File: src/rtl/mem_arb_pkg.sv
// Shared types and constants for the instruction/data memory port arbiter.
package mem_arb_pkg;

  // Arbiter FSM states
  typedef enum logic [1:0] {
    IDLE   = 2'd0,
    IF_ACC = 2'd1,
    D_ACC  = 2'd2
  } state_t;

  // Requester identifiers recorded at grant time
  localparam logic REQ_IF = 1'b0;
  localparam logic REQ_D  = 1'b1;

  // Default bus widths
  localparam int ADDR_W_DEF = 32;
  localparam int DATA_W_DEF = 32;

endpackage

File: src/rtl/mem_arb_prio.sv
// Grant decision between fetch (IF) and load/store (D) requesters.
// D wins by default; after STARVE_MAX consecutive D grants while IF is
// waiting, IF is forced to win the next grant.
module mem_arb_prio
  import mem_arb_pkg::*;
#(
  parameter int STARVE_MAX = 4
) (
  input  logic clk,
  input  logic reset,
  input  logic if_req,
  input  logic d_req,
  input  logic grant_en,
  output logic gnt_if,
  output logic gnt_d
);

  localparam int SW = $clog2(STARVE_MAX + 2);

  logic [SW-1:0] starve_cnt;
  logic          d_win;

  // Grant decision: D wins unless IF is waiting and has been starved long enough
  always_comb begin
    d_win  = d_req && (!if_req || (starve_cnt < SW'(STARVE_MAX)));
    gnt_d  = grant_en && d_win;
    gnt_if = grant_en && !d_win && if_req;
  end

  // Starvation counter: only evaluated while the arbiter is able to grant
  always_ff @(posedge clk) begin
    if (reset) begin
      starve_cnt <= '0;
    end else if (grant_en) begin
      if (gnt_if || !if_req) begin
        starve_cnt <= '0;
      end else if (gnt_d && (starve_cnt < SW'(STARVE_MAX))) begin
        starve_cnt <= starve_cnt + SW'(1);
      end
    end
  end

endmodule

File: src/rtl/mem_port_arbiter.sv
// Shares the single-ported instruction/data memory between the fetch stage
// (IF) and the load/store stage (D). Each access holds the memory lines for
// MEM_LAT cycles and finishes with a one-cycle ack pulse to the requester.
// Optional build macro MEM_ARB_PERF_EN adds per-requester stall counters.
module mem_port_arbiter
  import mem_arb_pkg::*;
#(
  parameter int ADDR_W     = ADDR_W_DEF,
  parameter int DATA_W     = DATA_W_DEF,
  parameter int MEM_LAT    = 2,
  parameter int STARVE_MAX = 4
) (
  input  logic              clk,
  input  logic              reset,
  input  logic              if_req,
  input  logic [ADDR_W-1:0] if_addr,
  output logic [DATA_W-1:0] if_rdata,
  output logic              if_ack,
  input  logic              d_req,
  input  logic              d_we,
  input  logic [ADDR_W-1:0] d_addr,
  input  logic [DATA_W-1:0] d_wdata,
  output logic [DATA_W-1:0] d_rdata,
  output logic              d_ack,
  output logic [ADDR_W-1:0] mem_addr,
  output logic [DATA_W-1:0] mem_wdata,
  output logic              mem_read,
  output logic              mem_write,
  input  logic [DATA_W-1:0] mem_rdata,
  output logic              busy
`ifdef MEM_ARB_PERF_EN
  ,
  output logic [31:0]       if_stall_cnt,
  output logic [31:0]       d_stall_cnt
`endif
);

  localparam int CNT_W = $clog2(MEM_LAT + 1);

  state_t           state, state_nxt;
  logic [CNT_W-1:0] cnt;
  logic             acc_we;
  logic             owner;
  logic             gnt_if, gnt_d;
  logic             idle;

  assign idle = (state == IDLE);

  mem_arb_prio #(
    .STARVE_MAX(STARVE_MAX)
  ) u_prio (
    .clk     (clk),
    .reset   (reset),
    .if_req  (if_req),
    .d_req   (d_req),
    .grant_en(idle),
    .gnt_if  (gnt_if),
    .gnt_d   (gnt_d)
  );

  // State register
  always_ff @(posedge clk) begin
    if (reset) begin
      state <= IDLE;
    end else begin
      state <= state_nxt;
    end
  end

  // Next state: grant from IDLE, return to IDLE when the latency count expires
  always_comb begin
    state_nxt = state;
    case (state)
      IDLE: begin
        if (gnt_d) begin
          state_nxt = D_ACC;
        end else if (gnt_if) begin
          state_nxt = IF_ACC;
        end
      end
      IF_ACC, D_ACC: begin
        if (cnt == '0) begin
          state_nxt = IDLE;
        end
      end
      default: state_nxt = IDLE;
    endcase
  end

  // Access registers: latch the winner, count latency, capture read data and ack
  always_ff @(posedge clk) begin
    if (reset) begin
      cnt       <= '0;
      acc_we    <= 1'b0;
      owner     <= REQ_IF;
      mem_addr  <= '0;
      mem_wdata <= '0;
      if_rdata  <= '0;
      d_rdata   <= '0;
      if_ack    <= 1'b0;
      d_ack     <= 1'b0;
    end else begin
      if_ack <= 1'b0;
      d_ack  <= 1'b0;
      if (idle) begin
        if (gnt_d) begin
          mem_addr  <= d_addr;
          mem_wdata <= d_wdata;
          acc_we    <= d_we;
          owner     <= REQ_D;
          cnt       <= CNT_W'(MEM_LAT - 1);
        end else if (gnt_if) begin
          mem_addr  <= if_addr;
          acc_we    <= 1'b0;
          owner     <= REQ_IF;
          cnt       <= CNT_W'(MEM_LAT - 1);
        end
      end else if (cnt == '0) begin
        if (owner == REQ_IF) begin
          if_rdata <= mem_rdata;
          if_ack   <= 1'b1;
        end else begin
          if (!acc_we) begin
            d_rdata <= mem_rdata;
          end
          d_ack <= 1'b1;
        end
      end else begin
        cnt <= cnt - CNT_W'(1);
      end
    end
  end

  // Memory strobes are only active while an access is in flight
  assign mem_read  = !idle && !acc_we;
  assign mem_write = !idle && acc_we;
  assign busy      = !idle;

`ifdef MEM_ARB_PERF_EN
  // Stall counters: cycles with a request pending and no ack, saturating
  always_ff @(posedge clk) begin
    if (reset) begin
      if_stall_cnt <= '0;
      d_stall_cnt  <= '0;
    end else begin
      if (if_req && !if_ack && (if_stall_cnt != '1)) begin
        if_stall_cnt <= if_stall_cnt + 32'd1;
      end
      if (d_req && !d_ack && (d_stall_cnt != '1)) begin
        d_stall_cnt <= d_stall_cnt + 32'd1;
      end
    end
  end
`endif

endmodule

File: config.mk
export PLATFORM = asap7
export DESIGN_NAME = mem_port_arbiter
export DESIGN_NICKNAME = d
export VERILOG_FILES = /design/src/rtl/mem_arb_pkg.sv /design/src/rtl/mem_arb_prio.sv /design/src/rtl/mem_port_arbiter.sv
export SDC_FILE = /design/constraint.sdc
export NUM_CORES = 1
export LEC_CHECK = 0
export BUFFER_PORTS_ARGS = -buffer_cell BUFx2_ASAP7_75t_R
export CELL_PAD_IN_SITES_DETAIL_PLACEMENT = 0
export CELL_PAD_IN_SITES_GLOBAL_PLACEMENT = 1
export CORE_MARGIN = 1
export CORE_UTILIZATION = 40
export CORNER = BC
export CTS_BUF_LIST = BUFx8_ASAP7_75t_R
export DETAILED_ROUTE_END_ITERATION = 8
export PLACE_DENSITY = 0.93
export SLEW_MARGIN = 20
export SYNTH_ARGS = -nofsm -noshare
export SYNTH_HDL_FRONTEND = slang
export SYNTH_HIERARCHICAL = 1
export SYNTH_MINIMUM_KEEP_SIZE = 0
export SYNTH_SLANG_ARGS = --single-unit
File: constraint.sdc
# times in ps, capacitances in fF
create_clock -name clk -period 305 [get_ports clk]
set_input_delay 91.5 -clock clk [delete_from_list [all_inputs] [get_ports clk]]
set_output_delay 91.5 -clock clk [all_outputs]
set_load 0.5 [all_outputs]
; Word level (Yosys, flattened, before mapping)
; Index checks and enable logic that the tools add are counted.
[op_classes]
add_sub_neg = 2
n_lt_le_gt_ge = 1
eq_ne = 5
muxes = 16
n_bitwise = 4
n_reduce_logical = 26
[ops]
columns = operator, count
row1 = 32-bit two-way mux, 2
row2 = 2-bit two-way mux, 6
row3 = 2-bit AND reduction, 5
row4 = 1-bit logical AND, 7
row5 = 3-bit two-way mux, 2
row6 = 1-bit two-way mux, 5
row7 = 1-bit logical NOT, 4
row8 = 2-bit logical NOT, 2
row9 = "2-bit inequality test, second input constant", 2
row10 = 1-bit NOT, 4
row11 = 2-bit one-hot mux with 2 select lines, 1
row12 = 4-bit AND reduction, 1
row13 = 2-bit nonzero test, 2
row14 = "3-bit by 1-bit adder with 3-bit output, second input constant", 1
row15 = "3-bit less-than comparator, second input constant", 1
row16 = "3-bit by 1-bit inequality test with 1-bit output, second input constant", 1
row17 = 3-bit AND reduction, 1
row18 = 3-bit OR reduction, 1
row19 = "2-bit by 1-bit == test with 1-bit output, second input constant", 1
row20 = "2-bit == test, second input constant", 1
row21 = 1-bit logical OR, 2
row22 = 2-bit OR reduction, 1
row23 = "2-bit by 1-bit subtractor with 2-bit output, second input constant", 1
[word_totals]
reg_bits = 139
out_inout_bits = 133

; Longest topological paths before layout
; Gate-level depths: netlist of the first run.
[logic_depth]
ltp_word = 9
depth_mapped = 9
depth_no_buf = 6

; Hierarchy
; The synthesis of the first run kept the hierarchy.
[modules_own_cells]
columns = module, instances, cells_each, area_each_um2, seq_area_each_um2
row1 = mem_port_arbiter, 1, 721, 92.598, 39.658
row2 = mem_arb_prio, 1, 22, 2.581, 0.875

; Least setup slack after synthesis of the first run
; No wires, ideal clock.
[synth_timing]
kind = register to register
start = register state[1]
end = register mem_addr[10]
setup_ps = 10.1
arrival_time_ps = 235.0
required_time_ps = 294.9
setup_slack_ps = 59.9
path_stages_with_launch = 10
path_buffers = 3
cell_sequence = DFFHQNx1 -> NAND2x2 -> INVx4 -> OA211x2 -> BUFx4f -> OA211x2 -> BUFx3 -> BUFx3 -> OR2x2 -> OA211x2
[synth_lines]
columns = element, line
row1 = from (decl), mem_port_arbiter.sv:40  ; state_t state, state_nxt;
row2 = from (signal assigned), mem_port_arbiter.sv:66  ; state <= state_nxt;
row3 = 2-bit logical NOT (*), mem_port_arbiter.sv:47  ; assign idle = (state == IDLE);
row4 = net idle, mem_port_arbiter.sv:45  ; logic idle;
row5 = 1-bit logical AND (*), mem_arb_prio.sv:26  ; gnt_d = grant_en && d_win;
row6 = net gnt_d, mem_port_arbiter.sv:44  ; logic gnt_if, gnt_d;
row7 = 2-bit nonzero test (no source line), -
row8 = 2-bit AND reduction (no source line), -
row9 = to (signal assigned), mem_port_arbiter.sv:107  ; mem_addr <= d_addr;
row10 = to (signal assigned), mem_port_arbiter.sv:113  ; mem_addr <= if_addr;
row11 = to (decl), mem_port_arbiter.sv:25  ; output logic [ADDR_W-1:0] mem_addr,
; The timed path passes the listed nets; every way through them passes the cells marked *.
; A chain may end at the register's enable or synchronous reset.

; Worst setup path after layout of the first run
[layout_timing]
start = register state[0]
end = output busy
[layout_between]
elab_chain_len = 2
[layout_lines]
columns = element, line
row1 = 2-bit logical NOT, mem_port_arbiter.sv:47
row2 = 1-bit logical NOT, mem_port_arbiter.sv:137  ; assign busy = !idle;
row3 = to (decl), mem_port_arbiter.sv:30  ; output logic busy
; No other way between the ends.

==> impl_summary.log, run 1 <==
[metrics] number of hold violations in the final report: 0
[metrics] ratio of final minimum period to clock period: 96.5%
[metrics] biggest area consumer among synthesized cells: DFFHQNx1_ASAP7_75t_R
[metrics] worst-margin pin slew: 272 ps
[metrics] fmax: 3400 MHz
[metrics] die footprint: 304 um^2
[metrics] post-detailed-placement half-perimeter wirelength: 1.61 mm
[metrics] final standard cell area without fillers: 118 um^2
[metrics] number of iterations in the first detailed-routing pass: 4
[metrics] Data arrival, critical path: 203 ps
[metrics] kind of end point of the critical path: output port
[metrics] depth of the most critical reg-to-reg path: 6
[metrics] total overflow reported by the global router: 0
[metrics] Tot Pwr: 2.43 mW
[metrics] Post-CTS Setup Inserts: 0
[metrics] max-cap violations: 0
[metrics] number of nets in the synthesized netlist: 876
[metrics] sequential element share of the synthesized area: 42.6%
[metrics] Longest Clk Path Bufs: 2
[metrics] static leakage power: 67.8 nW
[metrics] Area after DPL: 114 um^2
[metrics] Endpoint, Worst Hold: d_rdata[30]
[metrics] power density normalized to cell area: 20600 mW/mm^2
[metrics] worst min-delay path startpoint: d_rdata[30]
[metrics] # H-tree levels: 4
[metrics] Die H: 17.4 um
[metrics] critical path peak fanout: 66
[metrics] last weighted congestion value of the routability-driven placer: 0.545
[metrics] clock skew: 2.79 ps
[metrics] placeable core region: 233 um^2
[metrics] synth-to-layout area growth: 24.1%
[metrics] total clock buffers created by CTS: 17
[metrics] clock tree sinks: 139
[metrics] Relative slew margins: 15.0%
[metrics] data required time of the worst path: 214 ps
[metrics] Hold Path Depth: 1
[metrics] fraction of layout cells with a size suffix above 1: 46.7%
[metrics] clock-pin slew of the registers on the worst-case setup and hold paths: 14 ps
[metrics] YS warnings: 33
[metrics] detailed router's first-iteration violation count: 147
[metrics] clock latency on the worst-skew pair: 47 ps
[metrics] count of nets after finishing: 1109
[metrics] die width: 17.4 um
[metrics] number of buffers inserted by hold repair at cts: 0
[metrics] Clock Root Buffer: BUFx8_ASAP7_75t_R
[metrics] io pins: 266
[metrics] area of the mapped netlist: 95.2 um^2
[metrics] post-layout min period: 294 ps
[metrics] GRT Resource Usage Total: 8.85%
[metrics] slack of the worst reg-to-reg path: 38 ps
[metrics] status: complete, no violations
[metrics] DRC violations left: 0
[metrics] total via count in the routed design: 7261
[metrics] source of the worst register-to-register timing path: state[0]
[metrics] setup repair after global routing missed its margin: false
[metrics] final number of setup-violating endpoints: 0
[metrics] CTS tree: done
[metrics] worst vdd rail ir drop: 5.39 mV
[metrics] category of the critical setup timing path: reg2out
[metrics] DRT Wirelength: 2.24 mm
[metrics] antenna viol nets, final: 0
[metrics] synthesized area divided by synthesized cell count: 0.128 um^2
[metrics] Via-to-Cell Ratio: 6.59
[metrics] share of the synthesized area in the top cell type: 42.6%
[metrics] critical path launch point type: flip-flop
[metrics] hold crit path type: reg2reg
[metrics] Yosys reg bits: 139
[metrics] number of port buffers: 265
[metrics] vias in the first global route: 7080
[metrics] total number of placement rows: 56
[metrics] starting density of the core: 40.9%
[metrics] leading post-synthesis cells by cell area: DFFHQNx1_ASAP7_75t_R, AOI211x1_ASAP7_75t_R, OA211x2_ASAP7_75t_R
[metrics] number of distinct library cell variants in the gate-level netlist after synthesis: 30
[metrics] global-route wire length before repair: 3.50 mm
[metrics] number of pins with negative max-slew slack in the final report: 0
[metrics] number of diodes added for antenna fixing: 0
[metrics] largest net degree at the start of global routing: 71
[metrics] Gate Count Post-Synth: 743
[metrics] DR WL/cell: 2.04 um
[metrics] setup total negative slack: 0 ps
[metrics] reg-to-reg endpoint: mem_addr[2]
==> state kept, by name, summed over array words and instances (netlist names), 2 cells and up <==
| signal | count |
|---|---|
| state | 2 |
| mem_addr | 32 |
| mem_wdata | 32 |
| if_rdata | 32 |
| u_prio/starve_cnt | 3 |
| d_rdata | 32 |
| cnt | 2 |
==> timing repair <==
item / CTS / global route
pin swaps: 0 / 0
gates resized for setup: 2 / 1
endpoints found under the setup margin: 1 / 1
==> metrics by stage <==
stage               instances  util [%]  hold WS (ps)  worst slack, ps
floorplan                 743         -          39.1             59.9
global route             1101      50.8          41.4             6.05
detailed placement       1069      48.9          40.1             35.6
finish                   1101      50.8          40.6             10.8
CTS                      1101      50.7          40.9             4.45
global placement         1069      48.9          40.1             37.2
==> per-layer routing <==
| layer | wire length, um | GRT usage [%] |
|---|---|---|
| M2 | 888 | 20.3 |
| M3 | 968 | 15.8 |
| M4 | 227 | 3.39 |
| M5 | 156 | 4.25 |
| M6 | 0 | 0 |
| M7 | 0 | 0 |
==> cell families after synthesis <==
| family | after synthesis | share of synthesized area (%) |
|---|---|---|
| DFF | 139 | 42.6 |
| AOI/OAI and AO/OA | 172 | 24.1 |
| xor gates and xnor gates | 1 | 0.169 |
| and+or+nand+nor | 186 | 18.8 |
| buffers and inverters | 245 | 14.4 |
==> worst max-delay path by stage <==
| stage | end | cells after the start | slack, ps | from |
|---|---|---|---|---|
| after global routing | busy | 3 | 6 | state[1] |
| after CTS | busy | 3 | 4 | state[1] |
| final | busy | 3 | 11 | state[0] |
| after detailed placement | mem_addr[11] | 6 | 36 | if_req |
| after global placement | mem_addr[5] | 6 | 37 | if_req |
| after floorplan | mem_addr[10] | 9 | 60 | state[1] |
==> cells in the mapped netlist (all sizes together) <==
cell type and n:
DFFHQN 139, AND5 32, AOI21 1, OR3 3, OA211 68, AND2 38
AND3 3, AO21 34, NOR2 4, AO32 1, OAI22 1, INV 178
OR4 3, OR2 34, BUF 67, NAND3 1, XNOR2 1, NAND2 35
OA21 2, AOI211 64, AND4 33, AO31 1
==> report_power, final <==
part | switching (mW) | internal, mW
registers | 0.0825 | 0.927
clock network | 0.296 | 0.293
logic | 0.396 | 0.439
==> layout make-up <==
cell class / count / area (um^2)
Tap cell: 112 / 3.27
Fill cell: 1227 / 115
Timing Repair Buffer: 281 / 21.0
Sequential cell: 139 / 40.5
Multi-Input combinational cell: 359 / 41.1
Clock buffer: 18 / 3.15
Clock inverter: 14 / 1.21
Inverter: 178 / 7.84
==> critical path: stages (launching register included) <==
cell and delay, ps:
DFFHQNx1_ASAP7_75t_R 56, NAND2x2_ASAP7_75t_R 24, BUFx4f_ASAP7_75t_R 29, BUFx2_ASAP7_75t_R 26
==> placed cells by master (no fill, tap or decap), drive strengths merged <==
cell    count
AND2       38
AND5       32
NOR2        4
AOI211     64
AOI21       1
BUF       299
OR2        34
DFFHQN    139
AO21       34
NAND2      35
NAND3       1
AND4       33
INV       192
XNOR2       1
AND3        3
AO32        1
AO31        1
OAI22       1
OR3         3
OA21        2
OA211      68
OR4         3
Power figures use the tool's default switching activity.
==> inputs of run 2 (changes only) <==
--- a/config.mk
+++ b/config.mk
@@ -13,7 +13,7 @@
 export CORNER = BC
 export CTS_BUF_LIST = BUFx8_ASAP7_75t_R
 export DETAILED_ROUTE_END_ITERATION = 8
-export PLACE_DENSITY = 0.93
+export PLACE_DENSITY_LB_ADDON = 0.1
 export SLEW_MARGIN = 20
 export SYNTH_ARGS = -nofsm -noshare
 export SYNTH_HDL_FRONTEND = slang
==> run 2 against run 1 <==
First-iteration DRC count increased by 15%. Combinational power rose by 0.7%. Global-route usage is 0.24 points higher. Clock skew grew 0.093 ps. Fmax increased by 2.7%. Clock power rose by 4.1%. Die area unchanged. Clock-buffer cell count up 2. Routed wire length rose by 2.0%. Critical path depth increased by 1. Non-clock buffer count is 2 lower. Critical path type unchanged.
==> impl_summary.log, run 2 (synthesized netlist as in run 1, its figures left out) <==
[metrics] status: complete, no violations
[metrics] number of buffers inserted by hold repair at cts: 0
[metrics] last weighted congestion value of the routability-driven placer: 0.530
[metrics] critical path launch point type: flip-flop
[metrics] Post-CTS Setup Inserts: 0
[metrics] synth-to-layout area growth: 24.6%
[metrics] setup repair after global routing missed its margin: false
[metrics] clock skew: 2.88 ps
[metrics] Clock Root Buffer: BUFx8_ASAP7_75t_R
[metrics] DRT Wirelength: 2.29 mm
[metrics] hold crit path type: reg2reg
[metrics] filler instances: 1329
[metrics] kind of end point of the critical path: output port
[metrics] number of diodes added for antenna fixing: 0
[metrics] Tot Pwr: 2.46 mW
[metrics] vias in the first global route: 6930
[metrics] slack of the worst reg-to-reg path: 48 ps
[metrics] total overflow reported by the global router: 0
[metrics] number of hold violations in the final report: 0
[metrics] ratio of final minimum period to clock period: 93.9%
[metrics] critical path peak fanout: 69
[metrics] total number of placement rows: 56
[metrics] fmax: 3490 MHz
[metrics] data required time of the worst path: 214 ps
[metrics] number of port buffers: 265
[metrics] global-route wire length before repair: 3.54 mm
[metrics] post-detailed-placement half-perimeter wirelength: 1.57 mm
[metrics] detailed-routing wirelength on M2: 938 um
[metrics] die footprint: 304 um^2
[metrics] antenna viol nets, final: 0
[metrics] clock latency on the worst-skew pair: 47 ps
[metrics] total clock buffers created by CTS: 17
[metrics] Multi-input gate area: 41.1 um^2
[metrics] total via count in the routed design: 7235
[metrics] final number of setup-violating endpoints: 0
[metrics] Via-to-Cell Ratio: 6.58
[metrics] depth of the most critical reg-to-reg path: 6
[metrics] clock tree sinks: 139
[metrics] power density normalized to cell area: 20700 mW/mm^2
[metrics] Longest Clk Path Bufs: 2
[metrics] worst setup path endpoint: mem_write
[metrics] Data arrival, critical path: 195 ps
[metrics] power share of the sequential group: 40.9%
[metrics] DRC violations left: 0
[metrics] DR WL/cell: 2.08 um
[metrics] CTS tree: done
[metrics] Sw Ratio: 31.5%
[metrics] net switching component of the power: 0.773 mW
[metrics] clock-pin slew of the registers on the worst-case setup and hold paths: 13 ps
[metrics] Critical Path Start: state[0]
[metrics] Die H: 17.4 um
[metrics] static leakage power: 68.3 nW
[metrics] max-cap violations: 0
[metrics] number of pins with negative max-slew slack in the final report: 0
[metrics] starting density of the core: 40.9%
[metrics] combined flip-flop and latch cell area: 40.5 um^2
[metrics] total M4 wirelength after detailed routing: 225 um
[metrics] combinational share of power: 34.2%
[metrics] reg-to-reg endpoint: mem_addr[5]
[metrics] io pins: 266
[metrics] die width: 17.4 um
[metrics] worst-margin pin slew: 178 ps
[metrics] number of iterations in the first detailed-routing pass: 3
[metrics] largest net degree at the start of global routing: 71
[metrics] category of the critical setup timing path: reg2out
[metrics] quantity of gates resized following cts: 0
[metrics] post-layout min period: 286 ps
[metrics] fraction of layout cells with a size suffix above 1: 46.6%
[metrics] worst vdd rail ir drop: 5.04 mV
[metrics] count of nets after finishing: 1107
[metrics] placeable core region: 233 um^2
[metrics] commonest non-fill, non-tap cell in the layout: BUFx2_ASAP7_75t_R
[metrics] GRT Resource Usage Total: 9.09%
[metrics] routed wire length on M3: 967 um
[metrics] setup total negative slack: 0 ps
[metrics] source of the worst register-to-register timing path: state[0]
[metrics] Relative slew margins: 44.3%
[metrics] top library cells by usage in the layout, fill and taps aside: BUFx2_ASAP7_75t_R, INVx1_ASAP7_75t_R, DFFHQNx1_ASAP7_75t_R
[metrics] detailed router's first-iteration violation count: 169
[metrics] Internal Pwr Total: 1.68 mW
[metrics] clock share of power: 24.9%
[metrics] # H-tree levels: 4
-- run 2: cell types whose count changed in the layout (fill, tap and decap cells not counted), sizes merged --
cell | previous run | this run
INV | 192 | 189
CKINVDC | 0 | 1
-- run 2: how the worst min path moves through the flow --
stage / from / to / slack [ps] / depth (start not counted)
floorplan: if_rdata[0] / if_rdata[0] / 39 / 1
global placement: if_rdata[5] / if_rdata[5] / 40 / 1
detailed placement: d_rdata[20] / d_rdata[20] / 40 / 1
CTS: if_rdata[5] / if_rdata[5] / 41 / 1
global route: if_rdata[5] / if_rdata[5] / 42 / 1
finish: d_rdata[5] / d_rdata[5] / 41 / 1
-- run 2: per-stage QoR --
stage	std cells	hold slack (ps)	utilization (%)	instance area [um^2]	setup WS (ps)
after detailed placement	1067	40.1	48.9	114	37.5
after CTS	1099	40.9	51.0	119	10.9
final	1099	40.5	51.0	119	18.5
after floorplan	743	39.1	-	95.2	59.9
after global routing	1099	41.5	51.0	119	7.69
after global placement	1067	40.2	48.9	114	37.7
-- run 2: final cells by class --
class / instances / area share, %
repair buffers: 279 / 17.8
multi-input cells: 359 / 34.7
clock inverters: 12 / 1.09
flip-flops and latches: 139 / 34.2
clock buffers: 20 / 2.95
inverters: 178 / 6.61
well taps: 112 / 2.75
-- run 2: routing by layer --
layer,track usage [%],part of all wire [%],up-vias
M1,-,-,2939
M2,21.2,41,3719
M3,15.6,42,411
M4,4.24,9.8,166
M5,4.05,6.7,0
M6,0,0,0
M7,0,0,-
-- run 2: power by group through the flow --
stage	combinational [mW]	clock [mW]	sequential [mW]
after floorplan	0.636	0	1.02
after CTS	0.849	0.621	1.01
after global placement	0.847	0	1.03
after global routing	0.890	0.641	1.01
final	0.841	0.613	1.00
after detailed placement	0.845	0	1.03
-- run 2: critical path, stage by stage, from the launching register on --
cell and delay, ps:
DFFHQNx1_ASAP7_75t_R 56, NAND2x2_ASAP7_75t_R 20, BUFx6f_ASAP7_75t_R 26, AND2x2_ASAP7_75t_R 24, BUFx2_ASAP7_75t_R 13
==> inputs of run 3 (changes only) <==
--- a/config.mk
+++ b/config.mk
@@ -13,7 +13,9 @@
 export CORNER = BC
 export CTS_BUF_LIST = BUFx8_ASAP7_75t_R
 export DETAILED_ROUTE_END_ITERATION = 8
+export GPL_ROUTABILITY_DRIVEN = 1
 export PLACE_DENSITY_LB_ADDON = 0.1
+export RECOVER_POWER = 100
 export SLEW_MARGIN = 20
 export SYNTH_ARGS = -nofsm -noshare
 export SYNTH_HDL_FRONTEND = slang
==> run 3 against run 2 <==
Critical path depth grew 2. Register-to-register slack lost 30 ps. First-iteration DRC count shrank 12%. Clock-buffer cell count is the same. Largest power group unchanged. Highest routed layer unchanged.
==> impl_summary.log, run 3 (synthesized netlist as in run 1, its figures left out) <==
[metrics] depth of the most critical reg-to-reg path: 6
[metrics] Tot Pwr: 2.45 mW
[metrics] worst vdd rail ir drop: 5.03 mV
[metrics] global-route wire length before repair: 3.54 mm
[metrics] Longest Clk Path Bufs: 2
[metrics] clock latency on the worst-skew pair: 47 ps
[metrics] worst-margin pin slew: 315 ps
[metrics] final number of setup-violating endpoints: 0
[metrics] number of iterations in the first detailed-routing pass: 4
[metrics] quantity of gates resized following cts: 0
[metrics] critical path peak fanout: 35
[metrics] CTS tree: done
[metrics] clock tree sinks: 139
[metrics] top library cells by usage in the layout, fill and taps aside: BUFx2_ASAP7_75t_R, INVx1_ASAP7_75t_R, DFFHQNx1_ASAP7_75t_R
[metrics] number of standard cells in the final layout excluding fillers: 1099
[metrics] post-detailed-placement half-perimeter wirelength: 1.57 mm
[metrics] ratio of final minimum period to clock period: 94.0%
[metrics] total via count in the routed design: 7244
[metrics] number of buffers inserted by hold repair at cts: 0
[metrics] total overflow reported by the global router: 0
[metrics] critical path launch point type: flip-flop
[metrics] Die H: 17.4 um
[metrics] number of diodes added for antenna fixing: 0
[metrics] reg-to-reg endpoint: mem_wdata[3]
[metrics] number of port buffers: 265
[metrics] power density normalized to cell area: 20800 mW/mm^2
[metrics] Hold Path Depth: 1
[metrics] placeable core region: 233 um^2
[metrics] Data arrival, critical path: 325 ps
[metrics] io pins: 266
[metrics] # H-tree levels: 4
[metrics] cells along the critical path: NAND2x2 > INVx1 > OA211x2 > NAND3x1 > BUFx2 > OA211x2
[metrics] post-layout min period: 287 ps
[metrics] CP dominant cell by count: OA211x2_ASAP7_75t_R
[metrics] setup total negative slack: 0 ps
[metrics] filler instances: 1333
[metrics] detailed router's first-iteration violation count: 149
[metrics] clock-pin slew of the registers on the worst-case setup and hold paths: 13 ps
[metrics] hold crit path type: reg2reg
[metrics] synth-to-layout area growth: 24.1%
[metrics] total number of placement rows: 56
[metrics] setup repair after global routing missed its margin: false
[metrics] count of nets after finishing: 1107
[metrics] Endpoint, Worst Hold: d_rdata[5]
[metrics] Post-CTS Setup Inserts: 0
[metrics] instance count on the critical path: 6
[metrics] antenna viol nets, final: 0
[metrics] commonest non-fill, non-tap cell in the layout: BUFx2_ASAP7_75t_R
[metrics] smallest hold slack: 40.5 ps
[metrics] status: complete, no violations
[metrics] fraction of layout cells with a size suffix above 1: 46.4%
[metrics] die footprint: 304 um^2
[metrics] starting density of the core: 40.9%
[metrics] Via-to-Cell Ratio: 6.59
[metrics] max-cap violations: 0
[metrics] total buffers and inverters traversed by the critical path: 2
[metrics] slack of the worst reg-to-reg path: 18 ps
[metrics] post-placement cell count: 1067
[metrics] total clock buffers created by CTS: 17
[metrics] largest net degree at the start of global routing: 71
[metrics] last weighted congestion value of the routability-driven placer: 0.530
[metrics] DR WL/cell: 2.08 um
[metrics] kind of end point of the critical path: flip-flop
[metrics] fmax: 3490 MHz
[metrics] DRC violations left: 0
[metrics] die width: 17.4 um
[metrics] vias in the first global route: 6930
[metrics] static leakage power: 67.7 nW
[metrics] GRT Resource Usage Total: 9.09%
[metrics] source of the worst register-to-register timing path: state[0]
[metrics] Max stage delay on crit path: 58 ps
[metrics] number of hold violations in the final report: 0
[metrics] Clock Root Buffer: BUFx8_ASAP7_75t_R
[metrics] DRT Wirelength: 2.29 mm
[metrics] slowest stage cell, crit path: BUFx2_ASAP7_75t_R
[metrics] Relative slew margins: 1.42%
[metrics] number of pins with negative max-slew slack in the final report: 0
[metrics] worst min-delay path startpoint: d_rdata[5]
[metrics] category of the critical setup timing path: reg2reg
[metrics] delay-heaviest family, CP: buffers and inverters
[metrics] clock skew: 2.94 ps
[metrics] data required time of the worst path: 343 ps
[run 3: per-stage QoR]
step	instance area (um^2)	setup slack (ps)	utilization, %
final	118	18.2	50.8
after global routing	118	6.94	50.8
after CTS	119	10.9	51.0
after detailed placement	114	37.5	48.9
after floorplan	95.2	59.9	-
after global placement	114	37.7	48.9
[run 3: routing by layer]
layer  GRT usage [%]  up-vias  routed length (um)
M3              15.6      429                 969
M1                 -     2940                   -
M4              4.24      162                 227
M7                 0        -                   0
M6                 0        0                   0
M5              4.05        0                 154
M2              21.2     3713                 938
[run 3: cell type report]
class,instances,area (um^2),share of cell area (%)
multi-input combinational,359,41.0,34.7
sequential,139,40.5,34.3
timing repair buffer,279,20.8,17.6
inverter,178,7.80,6.60
clock buffer,20,3.50,2.96
tap,112,3.27,2.76
clock inverter,12,1.30,1.10
[run 3: where the power goes]
group          internal [mW]  switching, mW  total [mW]
clock network          0.320          0.293       0.613
registers              0.926         0.0773        1.00
logic                  0.438          0.399       0.837
[run 3: how the worst max path moves through the flow]
| stage | slack [ps] | from | endpoint |
|---|---|---|---|
| floorplan | 60 | state[1] | mem_addr[10] |
| global placement | 38 | if_req | mem_addr[10] |
| detailed placement | 38 | if_req | mem_addr[4] |
| CTS | 11 | state[0] | mem_write |
| global route | 7 | state[0] | mem_wdata[12] |
| finish | 18 | state[0] | mem_wdata[3] |
[run 3: worst register-to-register path: stages (launching register included)]
cell,delay (ps)
DFFHQNx1_ASAP7_75t_R,53
NAND2x2_ASAP7_75t_R,15
INVx1_ASAP7_75t_R,28
OA211x2_ASAP7_75t_R,51
NAND3x1_ASAP7_75t_R,27
BUFx2_ASAP7_75t_R,59
OA211x2_ASAP7_75t_R,45
